**config.mk**
```make
export PLATFORM = asap7
export DESIGN_NAME = char_power_ctrl
export DESIGN_NICKNAME = d
export VERILOG_FILES = /design/src/rtl/char_power_ctrl.sv
export SDC_FILE = /design/constraint.sdc
export NUM_CORES = 1
export LEC_CHECK = 0
export ABC_AREA = 1
export BUFFER_PORTS_ARGS = -buffer_cell BUFx2_ASAP7_75t_R
export CELL_PAD_IN_SITES_DETAIL_PLACEMENT = 1
export CELL_PAD_IN_SITES_GLOBAL_PLACEMENT = 1
export CORE_ASPECT_RATIO = 1.25
export CORE_MARGIN = 1.2
export CORE_UTILIZATION = 40
export CORNER = BC
export CTS_BUF_LIST = BUFx4_ASAP7_75t_R BUFx8_ASAP7_75t_R
export DETAILED_ROUTE_END_ITERATION = 8
export PLACE_DENSITY_LB_ADDON = 0.1
export SLEW_MARGIN = 20
export SYNTH_ARGS = -nofsm -noshare
export SYNTH_HDL_FRONTEND = slang
export SYNTH_SLANG_ARGS = --single-unit
```
**constraint.sdc**
```tcl
# times in ps, capacitances in fF
create_clock -name sys_clk -period 411 [get_ports sys_clk]
set_input_delay 61.65 -clock sys_clk [delete_from_list [all_inputs] [get_ports sys_clk]]
set_output_delay 61.65 -clock sys_clk [all_outputs]
set_load 0.5 [all_outputs]
```
**src/rtl/char_power_ctrl.sv**
```systemverilog
// Character power-up state machine: small/big sizing, grow/shrink animation,
// post-hit invulnerability with blink, death, and mushroom bonus pulse.
module char_power_ctrl #(
  parameter int GROW_FRAMES = 4,
  parameter int INV_FRAMES  = 8
) (
  input  logic       sys_clk,
  input  logic       RST,
  input  logic       touch_g_ms,
  input  logic       touch_enemy,
  input  logic       frame_tick,
  output logic       is_big,
  output logic [9:0] char_h,
  output logic       grow_anim,
  output logic       blink,
  output logic       dead,
  output logic       score_add,
  output logic [2:0] state_dbg,
  output logic [7:0] ftmr_dbg
);

  // Touch inputs and frame_tick are single-cycle strobes with no handshake:
  // each high cycle is one event, sampled on the rising edge of sys_clk.

  localparam logic [2:0] S_SMALL     = 3'd0;
  localparam logic [2:0] S_GROWING   = 3'd1;
  localparam logic [2:0] S_BIG       = 3'd2;
  localparam logic [2:0] S_SHRINKING = 3'd3;
  localparam logic [2:0] S_INVULN    = 3'd4;
  localparam logic [2:0] S_DEAD      = 3'd5;

  localparam logic [7:0] GROW_LAST = 8'(GROW_FRAMES - 1);
  localparam logic [7:0] INV_LAST  = 8'(INV_FRAMES - 1);

  logic [2:0] state, state_nx;
  logic [7:0] ftmr;
  logic       timed;

  assign timed = (state == S_GROWING) || (state == S_SHRINKING) ||
                 (state == S_INVULN);

  always_comb begin
    state_nx = state;
    case (state)
      S_SMALL: begin
        if (touch_g_ms)       state_nx = S_GROWING;
        else if (touch_enemy) state_nx = S_DEAD;
      end
      S_GROWING: begin
        if (frame_tick && ftmr == GROW_LAST) state_nx = S_BIG;
      end
      S_BIG: begin
        if (touch_enemy) state_nx = S_SHRINKING;
      end
      S_SHRINKING: begin
        if (frame_tick && ftmr == GROW_LAST) state_nx = S_INVULN;
      end
      S_INVULN: begin
        // A mushroom cancels invulnerability even on the expiring tick.
        if (touch_g_ms)                          state_nx = S_GROWING;
        else if (frame_tick && ftmr == INV_LAST) state_nx = S_SMALL;
      end
      S_DEAD:  state_nx = S_DEAD;
      default: state_nx = S_SMALL;
    endcase
  end

  always_ff @(posedge sys_clk) begin
    if (RST) begin
      state     <= S_SMALL;
      ftmr      <= 8'd0;
      score_add <= 1'b0;
    end else begin
      state     <= state_nx;
      score_add <= (state == S_BIG) && touch_g_ms;
      if (state_nx != state)       ftmr <= 8'd0;
      else if (timed && frame_tick) ftmr <= ftmr + 8'd1;
    end
  end

  always_comb begin
    is_big    = (state == S_BIG);
    grow_anim = (state == S_GROWING) || (state == S_SHRINKING);
    dead      = (state == S_DEAD);
    blink     = (state == S_INVULN) && ftmr[1];
    // Size flickers between small and big while animating.
    if (is_big || (grow_anim && ftmr[0])) char_h = 10'd24;
    else                                  char_h = 10'd12;
  end

  assign state_dbg = state;
  assign ftmr_dbg  = ftmr;

endmodule

```
After elaboration in Yosys (flattened, before gate mapping)
Cells that the tools add are included.

storage, ports and cells
  register bits = 12
  input bits = 5
  output and inout bits = 26
  logic and storage cells = 32

operators by class
  add/subtract/negate cells = 1
  equal/unequal tests = 8
  muxes and demuxes = 9
  reductions and logical operators = 11

operator list
  cell                   number
  $mux W3                7
  $pmux W3 S6            1
  $add A8 B1 Y8 const B  1
  $eq A8 B2 Y1 const B   1
  $eq A8 B3 Y1 const B   1
  $eq A3 B2 Y1 const B   2
  $eq A3 B3 Y1 const B   2
  $logic_and A1 B1 Y1    6
  $mux W5                1
  $eq A3 B1 Y1 const B   1
  $logic_not A3 Y1       1
  $logic_or A1 B1 Y1     3
  $ne A3 B3 Y1           1
  $reduce_or A2 Y1       1

Longest topological paths before layout
Gate-level depths: netlist of the first run.

  word-level depth = 7
  gate-level depth with buffers = 9
  depth with buffers taken out = 8

Worst setup path after synthesis of the first run
Ideal clock, no wire load.

  kind = input -> register
  from = in frame_tick
  to = reg ftmr[0], in the netlist ftmr_dbg[0]
  setup time = 11.8 ps
  data arrival time = 169.3 ps
  data required time = 399.2 ps
  setup slack = 229.9 ps
  cell stages on the path = 7
  buffers on the path = 0
  cell sequence = NAND3x1 NOR2x1 AND2x2 AOI21x1 NAND2x1 OAI21x1 NOR2x1

on the way
  word-level cells in the longest chain between the ends = 6
  elaborated cells on any way between the ends = 10
  classes of those cells = 1 x eq/ne; 5 x mux; 4 x reduce/logical

ends and longest elaborated chain
  item                               line  source
  start: declaration                 11    input logic frame_tick,
  $logic_and A1 B1 Y1                61    else if (frame_tick && ftmr == INV_LAST) state_nx = S_SMALL;
  $mux W3                            61
  $mux W3                            60    if (touch_g_ms) state_nx = S_GROWING;
  $pmux W3 S6                        44    case (state)
  $ne A3 B3 Y1                       76    if (state_nx != state) ftmr <= 8'd0;
  $reduce_or A2 Y1 (no source line)  --
  end signal: assignment             77    else if (timed && frame_tick) ftmr <= ftmr + 8'd1;
  end: declaration                   36    logic [7:0] ftmr;

Parallel ways exist; a longest one is shown, timed or not.
A chain may end at the register's enable or synchronous reset.

Worst setup path after layout of the first run
  from = reg state[2], in the netlist state_dbg[2]
  to = out char_h[2]

on the way
  word-level cells in the longest chain between the ends = 5
  elaborated cells on any way between the ends = 7
  classes of those cells = 3 x eq/ne; 1 x mux; 3 x reduce/logical

ends and longest elaborated chain
  item                                                 line  source
  start: declaration                                   35    logic [2:0] state, state_nx;
  start signal: assignment                             74    state <= state_nx;
  $eq A3 B1 Y1 / $eq A3 B2 Y1 (equally long branches)  83    grow_anim = (state == S_GROWING) || (state == S_SHRINKING);
  $logic_or A1 B1 Y1                                   83
  $logic_and A1 B1 Y1                                  87    if (is_big || (grow_anim && ftmr[0])) char_h = 10'd24;
  $logic_or A1 B1 Y1 *                                 87
  $mux W5 *                                            87
  end: declaration                                     13    output logic [9:0] char_h,

Mark *: on every way between the ends. The rest lies on a longest branch, timed or not.

==> out/results.txt, run 1 <==
WL/cell = 1.34 um
WL M2 = 83 um
Hold Violations, Final = 0
die span in y = 8.69 um
Sw Pwr = 32.6 uW
status = completed
initial core utilization = 0.428
first-pass GRT wire length = 390 um
Clock Power Share = 0.386
die width = 7.43 um
largest cells by area after synthesis = DFFHQNx1 (28%), NOR2x1 (13%), XOR2x2 (6.3%)
hold buffer count at CTS = 0
Rel. slew slack = 0.713
DR vias/cell = 4.77
H-tree levels = 1
total of max-cap violations = 0
setup TNS = 0 ps
reg-to-reg critical path startpoint = state_dbg[2]
M4 WL post-DR = 11 um
area grow syn2layout = 21.8%
number of global-route vias before repair = 925
most area-hungry cell type in the Yosys netlist = DFFHQNx1
Worst-path clk slew = 13 ps
Resize count post-CTS = 0
setup bufs post-CTS = 0
highest metal used = M5
fin area = 15.4 um^2
Layout Skew = 1.52 ps
Yosys cell types = 24
clock root cell = BUFx4
global route overflow = 0
slowest stage delay, CP = 73 ps
ANT cells = 0
Min-Delay Path Class = in2reg
total number of vias = 830
CTS tree = done
measured slew at the worst slew-check pin = 91.9 ps
Routed WL = 233 um
core area = 29.5 um^2
Synth Instances = 108
Startpoint Class = register
Area after DPL = 14.9 um^2
cell-internal power = 82.4 uW
Worst R2R End = ftmr_dbg[1]
Syn Std Cell Area = 12.6 um^2
input/output buffers = 22
top cell type's share of synthesized area = 0.277
GPL Wtd Cong = 0.458
share of cells above drive strength 1 = 0.362
Peak VDD IR = 3.09 mV
Hold Path Stages = 2
CTS max path bufs = 2
Crit-path slowest cell = DFFHQNx1
pwr dens = 7470 mW/mm^2
Hold WS = 32.8 ps
final worst slack = 162 ps
min cycle time layout = 249 ps
num rows = 22
Crit Path Max Fanout = 6
Routed Antenna Nets = 0
syn avg cell area = 0.117 um^2
Crit. End Element = output pin
synth cell count leaders = NOR2x1 (19), INVx1 (17), DFFHQNx1 (12), BUFx2 (8)
die footprint = 64.5 um^2
r2r setup slk = 198 ps
gr usage total = 0.0470
#FFs+latches synth = 12
I/O Pins = 31
DRT iter0 DRCs = 0
hold wc startpoint = RST
# fillers = 235
final clock period utilization by the worst path = 0.605
Worst EP arrival = 187 ps
asr flop ratio synth = 0
first-pass iteration count of the detailed router = 1
Max Freq = 4020 MHz
# setup viols final = 0
ys flop type = DFFHQNx1
Nets = 136
M3 Wirelength = 120 um
post-DP HPWL = 200 um
worst skew pair latency = 37 ps
Synth Warn # = 1
R2R cell count = 8
Hold Path End = state_dbg[0]
Comb power frac = 0.187
DRC viols = 0
CTS Buf Count = 3
Flop pwr share = 0.427
Req. time, crit path = 349 ps
dpl ws = 198 ps
switch share = 0.283
top-count cell post-synth = NOR2x1
crit path kind = reg2out
clock sinks = 12
RSZ-0062 raised after global routing = no
largest net degree at the start of global routing = 9
leakage dissipation = 0.00900 uW
max-slew violations = 0
worst-path cell chain = NAND2x2, NOR2x1, AO21x1, INVx1, BUFx2
post-synthesis sequential area ratio = 0.277
logic make-up (layout without fill, tap and decap cells):
logic type      count (synthesis)  count (layout)  share of synthesized area
other cells                     2               8                    0.00692
xor+xnor                        6               6                     0.0773
flops                          12              12                      0.277
simple gates                   45              45                      0.375
compound gates                 13              13                      0.112
buf+inv                        30              46                      0.152
worst max-delay path: cells and delay by family (launching register included):
| family | cells | cell delay, ps |
|---|---|---|
| DFF | 1 | 73 |
| and+or+nand+nor | 2 | 36 |
| AOI/OAI and AO/OA | 1 | 21 |
| buffers and inverters | 2 | 19 |
layout by cell type (no fill, tap or decap):
cell and n:
NOR3x1 2, OAI21x1 4, TIELOx1 7, TIEHIx1 1, NAND3x1 3, BUFx2 22, INVx2 1, XOR2x1 1
NOR2x1 19, XOR2x2 5, INVx5 1, AND3x1 2, NAND2x1 7, AOI21x1 5, NOR3x2 1, BUFx8 1
NAND2x2 2, BUFx4 3, INVx1 17, DFFHQNx1 12, AND2x2 7, AO21x1 3, NOR2x2 2, OA21x2 1
INVx8 1
power by group through the flow:
stage / logic (uW) / registers (uW) / clock network (uW)
2_1_floorplan: 22.7 / 47.6 / 0
3_3_place_gp: 21.6 / 50.5 / 0
3_5_place_dp: 21.7 / 50.5 / 0
4_1_cts: 21.7 / 49.1 / 44.5
5_1_grt: 22.9 / 49.2 / 45.8
6_report: 21.5 / 49.1 / 44.4
worst max path at each step:
| stage | slack [ps] | from | cells past startpoint | endpoint |
|---|---|---|---|---|
| 5_1_grt | 155 | state_dbg[2] | 5 | char_h[2] |
| 4_1_cts | 161 | state_dbg[2] | 5 | char_h[2] |
| 3_3_place_gp | 197 | frame_tick | 8 | ftmr_dbg[1] |
| 6_report | 162 | state_dbg[2] | 5 | char_h[2] |
| 3_5_place_dp | 198 | frame_tick | 8 | ftmr_dbg[1] |
| 2_1_floorplan | 230 | frame_tick | 7 | ftmr_dbg[0] |
flip-flops by register name, indices dropped and copies added (netlist names):
| signal | cells |
|---|---|
| score_add | 1 |
| state_dbg | 3 |
| ftmr_dbg | 8 |
stage by stage:
| step | power [uW] | util | std cells |
|---|---|---|---|
| after floorplan | 70.3 | - | 114 |
| after global placement | 72.1 | 0.505 | 170 |
| after detailed placement | 72.2 | 0.505 | 170 |
| after global routing | 118 | 0.522 | 174 |
| after CTS | 115 | 0.522 | 174 |
| final | 115 | 0.522 | 174 |
metal layers:
| layer | global-route usage | vias up |
|---|---|---|
| M1 | - | 346 |
| M2 | 0.0831 | 423 |
| M3 | 0.102 | 38 |
| M4 | 0.0149 | 23 |
| M5 | 0.0274 | 0 |
| M6 | 0 | 0 |
| M7 | 0 | - |
area by class of cell:
cell class / instances / area (um^2) / share of cell area
timing repair buffer: 22 / 1.60 / 0.104
tie: 8 / 0.350 / 0.0227
tap: 44 / 1.28 / 0.0833
inverter: 20 / 1.05 / 0.0682
clock buffer: 4 / 0.481 / 0.0312
sequential: 12 / 3.50 / 0.227
multi-input combinational: 64 / 7.13 / 0.463
Note: power is estimated with default switching activity, not from simulation.
==> run 2: changes to the inputs <==
--- a/config.mk
+++ b/config.mk
@@ -11,7 +11,7 @@
 export CELL_PAD_IN_SITES_GLOBAL_PLACEMENT = 1
 export CORE_ASPECT_RATIO = 1.25
 export CORE_MARGIN = 1.2
-export CORE_UTILIZATION = 40
+export CORE_UTILIZATION = 36
 export CORNER = BC
 export CTS_BUF_LIST = BUFx4_ASAP7_75t_R BUFx8_ASAP7_75t_R
 export DETAILED_ROUTE_END_ITERATION = 8
==> constraint.sdc (replaced) <==
# times in ps, capacitances in fF
create_clock -name sys_clk -period 209 [get_ports sys_clk]
set_input_delay 31.35 -clock sys_clk [delete_from_list [all_inputs] [get_ports sys_clk]]
set_output_delay 31.35 -clock sys_clk [all_outputs]
set_load 0.5 [all_outputs]
==> out/results.txt, run 2 (synthesis results as in run 1) <==
status = completed (unchanged)
Nets = 138 (was 136)
core area = 32.5 um^2 (was 29.5 um^2)
Rel. slew slack = 0.787 (was 0.713)
Hold Violations, Final = 0 (unchanged)
Placed Instances = 174 (was 170)
number of global-route vias before repair = 886 (was 925)
M4 WL post-DR = 16 um (was 11 um)
Layout Skew = 1.23 ps (was 1.52 ps)
WL/cell = 1.29 um (was 1.34 um)
Hold WS = 3.71 ps (was 32.8 ps)
worst skew pair latency = 36 ps (was 37 ps)
CP Buf/Inv Count = 3 (was 2)
reg-to-reg critical path startpoint = state_dbg[2] (unchanged)
Routed WL = 228 um (was 233 um)
CTS Buf Count = 3 (unchanged)
setup bufs post-CTS = 0 (unchanged)
share of cells above drive strength 1 = 0.366 (was 0.362)
# setup viols final = 0 (unchanged)
Crit. End Element = output pin (unchanged)
commonest non-fill, non-tap cells in the layout = BUFx2 (22), NOR2x1 (19), INVx1 (17) (unchanged)
R2R cell count = 9 (was 8)
max FFs per register = 8 (unchanged)
RSZ-0062 raised after global routing = no (unchanged)
total of max-cap violations = 0 (unchanged)
hold buffer count at CTS = 0 (unchanged)
worst-path cell chain = BUFx3, NAND2x2, NOR2x1, AO21x1, INVx1, BUFx2 (was NAND2x2, NOR2x1, AO21x1, INVx1, BUFx2)
I/O Pins = 31 (unchanged)
initial core utilization = 0.389 (was 0.428)
Startpoint Class = register (unchanged)
Worst setup startpoint = state_dbg[0] (was state_dbg[2])
die width = 7.70 um (was 7.43 um)
Max Freq = 5130 MHz
num rows = 23 (was 22)
max-slew violations = 0 (unchanged)
delay-heaviest family, CP = buffers and inverters (was flip-flops)
min cycle time layout = 195 ps
post-DP HPWL = 208 um (was 200 um)
clock sinks = 12 (unchanged)
hold wc startpoint = RST (unchanged)
ANT cells = 0 (unchanged)
setup TNS = 0 ps (unchanged)
slowest stage delay, CP = 34 ps (was 73 ps)
crit path kind = reg2out (unchanged)
WL M2 = 75 um (was 83 um)
Worst EP arrival = 163 ps (was 187 ps)
measured slew at the worst slew-check pin = 68.2 ps (was 91.9 ps)
H-tree levels = 1 (unchanged)
first-pass GRT wire length = 384 um (was 390 um)
leakage dissipation = 0.00906 uW (was 0.00900 uW)
area grow syn2layout = 22.3% (was 21.8%)
first-pass iteration count of the detailed router = 2 (was 1)
Final Util = 0.475 (was 0.522)
global route overflow = 0 (unchanged)
Worst-path clk slew = 11 ps (was 13 ps)
die footprint = 69.5 um^2 (was 64.5 um^2)
DR vias/cell = 4.46 (was 4.77)
Req. time, crit path = 178 ps (was 349 ps)
commonest non-fill, non-tap cell in the layout = BUFx2 (unchanged)
DRT iter0 DRCs = 13 (was 0)
total number of vias = 789 (was 830)
Min-Delay Path Class = in2reg (unchanged)
M3 Wirelength = 118 um (was 120 um)
clock root cell = BUFx4 (unchanged)
DRC viols = 0 (unchanged)
Worst path depth = 6 (was 5)
Crit-path slowest cell = DFFHQNx1 (unchanged)
largest net degree at the start of global routing = 9 (unchanged)
Post-Layout Cell Count = 177 (was 174)
CTS tree = done (unchanged)
CTS max path bufs = 2 (unchanged)
input/output buffers = 22 (unchanged)
Crit Path Max Fanout = 6 (unchanged)
Resize count post-CTS = 0 (unchanged)
Hold Path Stages = 2 (unchanged)
GPL Wtd Cong = 0.449 (was 0.458)
final clock period utilization by the worst path = 0.932
die span in y = 9.03 um (was 8.69 um)
Routed Antenna Nets = 0 (unchanged)
gr usage total = 0.0444 (was 0.0470)
pwr dens = 13000 mW/mm^2 (was 7470 mW/mm^2)
Peak VDD IR = 4.91 mV (was 3.09 mV)
-- run 2: cell types whose count changed in the layout (fill, tap and decap cells not counted), sizes merged --
cell / previous run / this run
BUF: 26 / 27
-- run 2: power by group --
part / total (uW) / internal [uW] / leakage [uW] / switching [uW]
logic: 49.2 / 17.9 / 0.00686 / 31.3
clock network: 61.5 / 34.3 / 0.000228 / 27.1
registers: 90.7 / 89.6 / 0.00197 / 1.15
-- run 2: area by class of cell --
class	instances	area (um^2)
Fill cell	239	17.1
Multi-Input combinational cell	64	7.13
Sequential cell	12	3.50
Timing Repair Buffer	24	1.78
Tap cell	46	1.34
Inverter	20	1.05
Tie cell	8	0.350
Clock buffer	3	0.306
-- run 2: worst paths after layout --
check / slack (ps) / endpoint
worst max register to register: 21 / ftmr_dbg[0]
worst max-delay path: 14 / char_h[2]
worst min-delay path: 4 / state_dbg[0]
worst min register to register: 54 / ftmr_dbg[4]
-- run 2: per-stage QoR --
stage	setup WS [ps]	area [um^2]	total power, uW
detailed placement	18.2	15.1	143
global placement	17.0	15.1	143
global route	8.10	15.5	209
CTS	13.4	15.5	203
floorplan	29.5	12.9	138
finish	14.2	15.5	201
-- run 2: layer usage --
| metal | global-route usage | part of all wire | vias up |
|---|---|---|---|
| M1 | - | - | 348 |
| M2 | 0.0761 | 0.33 | 385 |
| M3 | 0.0967 | 0.52 | 34 |
| M4 | 0.0174 | 0.070 | 22 |
| M5 | 0.0255 | 0.079 | 0 |
| M6 | 0 | 0 | 0 |
| M7 | 0 | 0 | - |
==> run 3: changes to the inputs <==
--- a/config.mk
+++ b/config.mk
@@ -16,6 +16,7 @@
 export CTS_BUF_LIST = BUFx4_ASAP7_75t_R BUFx8_ASAP7_75t_R
 export DETAILED_ROUTE_END_ITERATION = 8
 export PLACE_DENSITY_LB_ADDON = 0.1
+export SETUP_SLACK_MARGIN = 50.0
 export SLEW_MARGIN = 20
 export SYNTH_ARGS = -nofsm -noshare
 export SYNTH_HDL_FRONTEND = slang
==> out/results.txt, run 3 (synthesis results as in run 1) <==
status = completed (unchanged)
Crit. End Element = output pin (unchanged)
total of max-cap violations = 0 (unchanged)
DRT iter0 DRCs = 2 (was 13)
Hold Path Stages = 2 (unchanged)
hold wc startpoint = RST (unchanged)
first-pass iteration count of the detailed router = 2 (unchanged)
crit path kind = reg2out (unchanged)
GPL Wtd Cong = 0.448 (was 0.449)
Worst R2R End = ftmr_dbg[6] (was ftmr_dbg[0])
Req. time, crit path = 178 ps (about the same)
die width = 7.70 um (unchanged)
worst-path cell chain = BUFx6f, NAND2x2, NOR2x1, AO21x1, INVx1, BUFx2 (was BUFx3, NAND2x2, NOR2x1, AO21x1, INVx1, BUFx2)
clock sinks = 12 (unchanged)
Routed WL = 254 um (was 228 um)
Crit-path slowest cell = DFFHQNx1 (unchanged)
area grow syn2layout = 40.7% (was 22.3%)
Hold Path End = state_dbg[0] (unchanged)
global route overflow = 0 (unchanged)
CTS tree = done (unchanged)
H-tree levels = 1 (unchanged)
total number of vias = 848 (was 789)
first-pass GRT wire length = 406 um (was 384 um)
post-DP HPWL = 212 um (was 208 um)
num rows = 23 (unchanged)
leakage dissipation = 0.0119 uW (was 0.00906 uW)
DR vias/cell = 4.44 (was 4.46)
Startpoint Class = register (unchanged)
pwr dens = 13200 mW/mm^2 (was 13000 mW/mm^2)
share of cells above drive strength 1 = 0.497 (was 0.366)
Area after DPL = 15.2 um^2 (was 15.1 um^2)
die footprint = 69.5 um^2 (unchanged)
Crit Path Max Fanout = 4 (was 6)
Peak VDD IR = 6.49 mV (was 4.91 mV)
measured slew at the worst slew-check pin = 39.0 ps (was 68.2 ps)
Layout Skew = 1.74 ps (was 1.23 ps)
DRC viols = 0 (unchanged)
Worst EP arrival = 153 ps (was 163 ps)
clock root cell = BUFx4 (unchanged)
Routed Antenna Nets = 0 (unchanged)
worst skew pair latency = 36 ps (about the same)
reg-to-reg critical path startpoint = state_dbg[1] (was state_dbg[2])
Hold Violations, Final = 0 (unchanged)
core area = 32.5 um^2 (unchanged)
r2r setup slk = 26 ps (was 21 ps)
initial core utilization = 0.389 (unchanged)
# fillers = 244 (was 239)
die span in y = 9.03 um (unchanged)
largest net degree at the start of global routing = 9 (unchanged)
setup TNS = 0 ps (unchanged)
gr usage total = 0.0476 (was 0.0444)
ANT cells = 0 (unchanged)
Min-Delay Path Class = in2reg (unchanged)
slowest stage delay, CP = 38 ps (was 34 ps)
CP Buf/Inv Count = 3 (unchanged)
Flop pwr share = 0.389 (was 0.450)
fin area = 17.8 um^2 (was 15.5 um^2)
Final Util = 0.547 (was 0.475)
switch share = 0.294 (was 0.296)
Rel. slew slack = 0.878 (was 0.787)
CTS max path bufs = 2 (unchanged)
R2R cell count = 10 (was 9)
max FFs per register = 8 (unchanged)
final worst slack = 25.0 ps (was 14.2 ps)
I/O Pins = 31 (unchanged)
cell-internal power = 165 uW (was 142 uW)
Comb power frac = 0.294 (was 0.244)
Worst-path clk slew = 12 ps (was 11 ps)
final clock period utilization by the worst path = 0.881 (was 0.932)
number of global-route vias before repair = 910 (was 886)
Sw Pwr = 68.9 uW (was 59.6 uW)
Clock Power Share = 0.318 (was 0.305)
input/output buffers = 22 (unchanged)
min cycle time layout = 184 ps (was 195 ps)
RSZ-0062 raised after global routing = yes (was no)
CTS Buf Count = 3 (unchanged)
delay-heaviest family, CP = flip-flops (was buffers and inverters)
max-slew violations = 0 (unchanged)
Max Freq = 5430 MHz (was 5130 MHz)
# setup viols final = 0 (unchanged)
dpl ws = 19.6 ps (was 18.2 ps)
WL/cell = 1.33 um (was 1.29 um)
Nets = 151 (was 138)
commonest non-fill, non-tap cells in the layout = INVx1 (17), BUFx2 (17), BUFx3 (12) (was BUFx2 (22), NOR2x1 (19), INVx1 (17))
==> run 3: metal layers <==
metal / routed length [um] / up-vias / global-route usage
M1: - / 375 / -
M2: 85 / 414 / 0.0861
M3: 138 / 38 / 0.103
M4: 17 / 21 / 0.0186
M5: 12 / 0 / 0.0224
M6: 0 / 0 / 0
M7: 0 / - / 0
==> run 3: how the worst max path moves through the flow <==
stage / from / end / cells past startpoint
3_3_place_gp: state_dbg[2] / ftmr_dbg[5] / 9
4_1_cts: state_dbg[0] / char_h[2] / 6
3_5_place_dp: state_dbg[0] / ftmr_dbg[6] / 8
5_1_grt: state_dbg[0] / char_h[2] / 6
2_1_floorplan: state_dbg[1] / ftmr_dbg[2] / 7
6_report: state_dbg[0] / char_h[2] / 6
==> run 3: cell type report <==
cell class	count	area [um^2]	share of cell area
Multi-Input combinational cell	64	7.65	0.430
Sequential cell	12	3.51	0.198
Timing Repair Buffer	37	3.46	0.194
Tap cell	46	1.34	0.0754
Inverter	20	1.06	0.0598
Clock buffer	4	0.408	0.0230
Tie cell	8	0.350	0.0197
==> run 3: power groups by stage <==
stage,logic (uW),clock network (uW),registers [uW]
after floorplan,44.7,0,93.6
after global placement,49.5,0,93.4
after detailed placement,49.8,0,93.4
after CTS,62.6,76.0,91.0
after global routing,72.5,79.7,91.1
final,68.8,74.4,91.0
==> run 3: stage by stage <==
step	cells	power, uW	hold slack, ps
floorplan	114	138	27.8
global placement	174	143	41.7
detailed placement	174	143	41.8
CTS	187	230	2.80
global route	191	243	2.60
finish	191	234	3.19
==> run 3: repair_timing <==
| action | in CTS | in global routing |
|---|---|---|
| hold buffers | 0 | 0 |
| gates resized for setup | 10 | 10 |
| setup buffers | 9 | 4 |
| setup endpoints to repair | 15 | 17 |
| pin swaps | 8 | 6 |
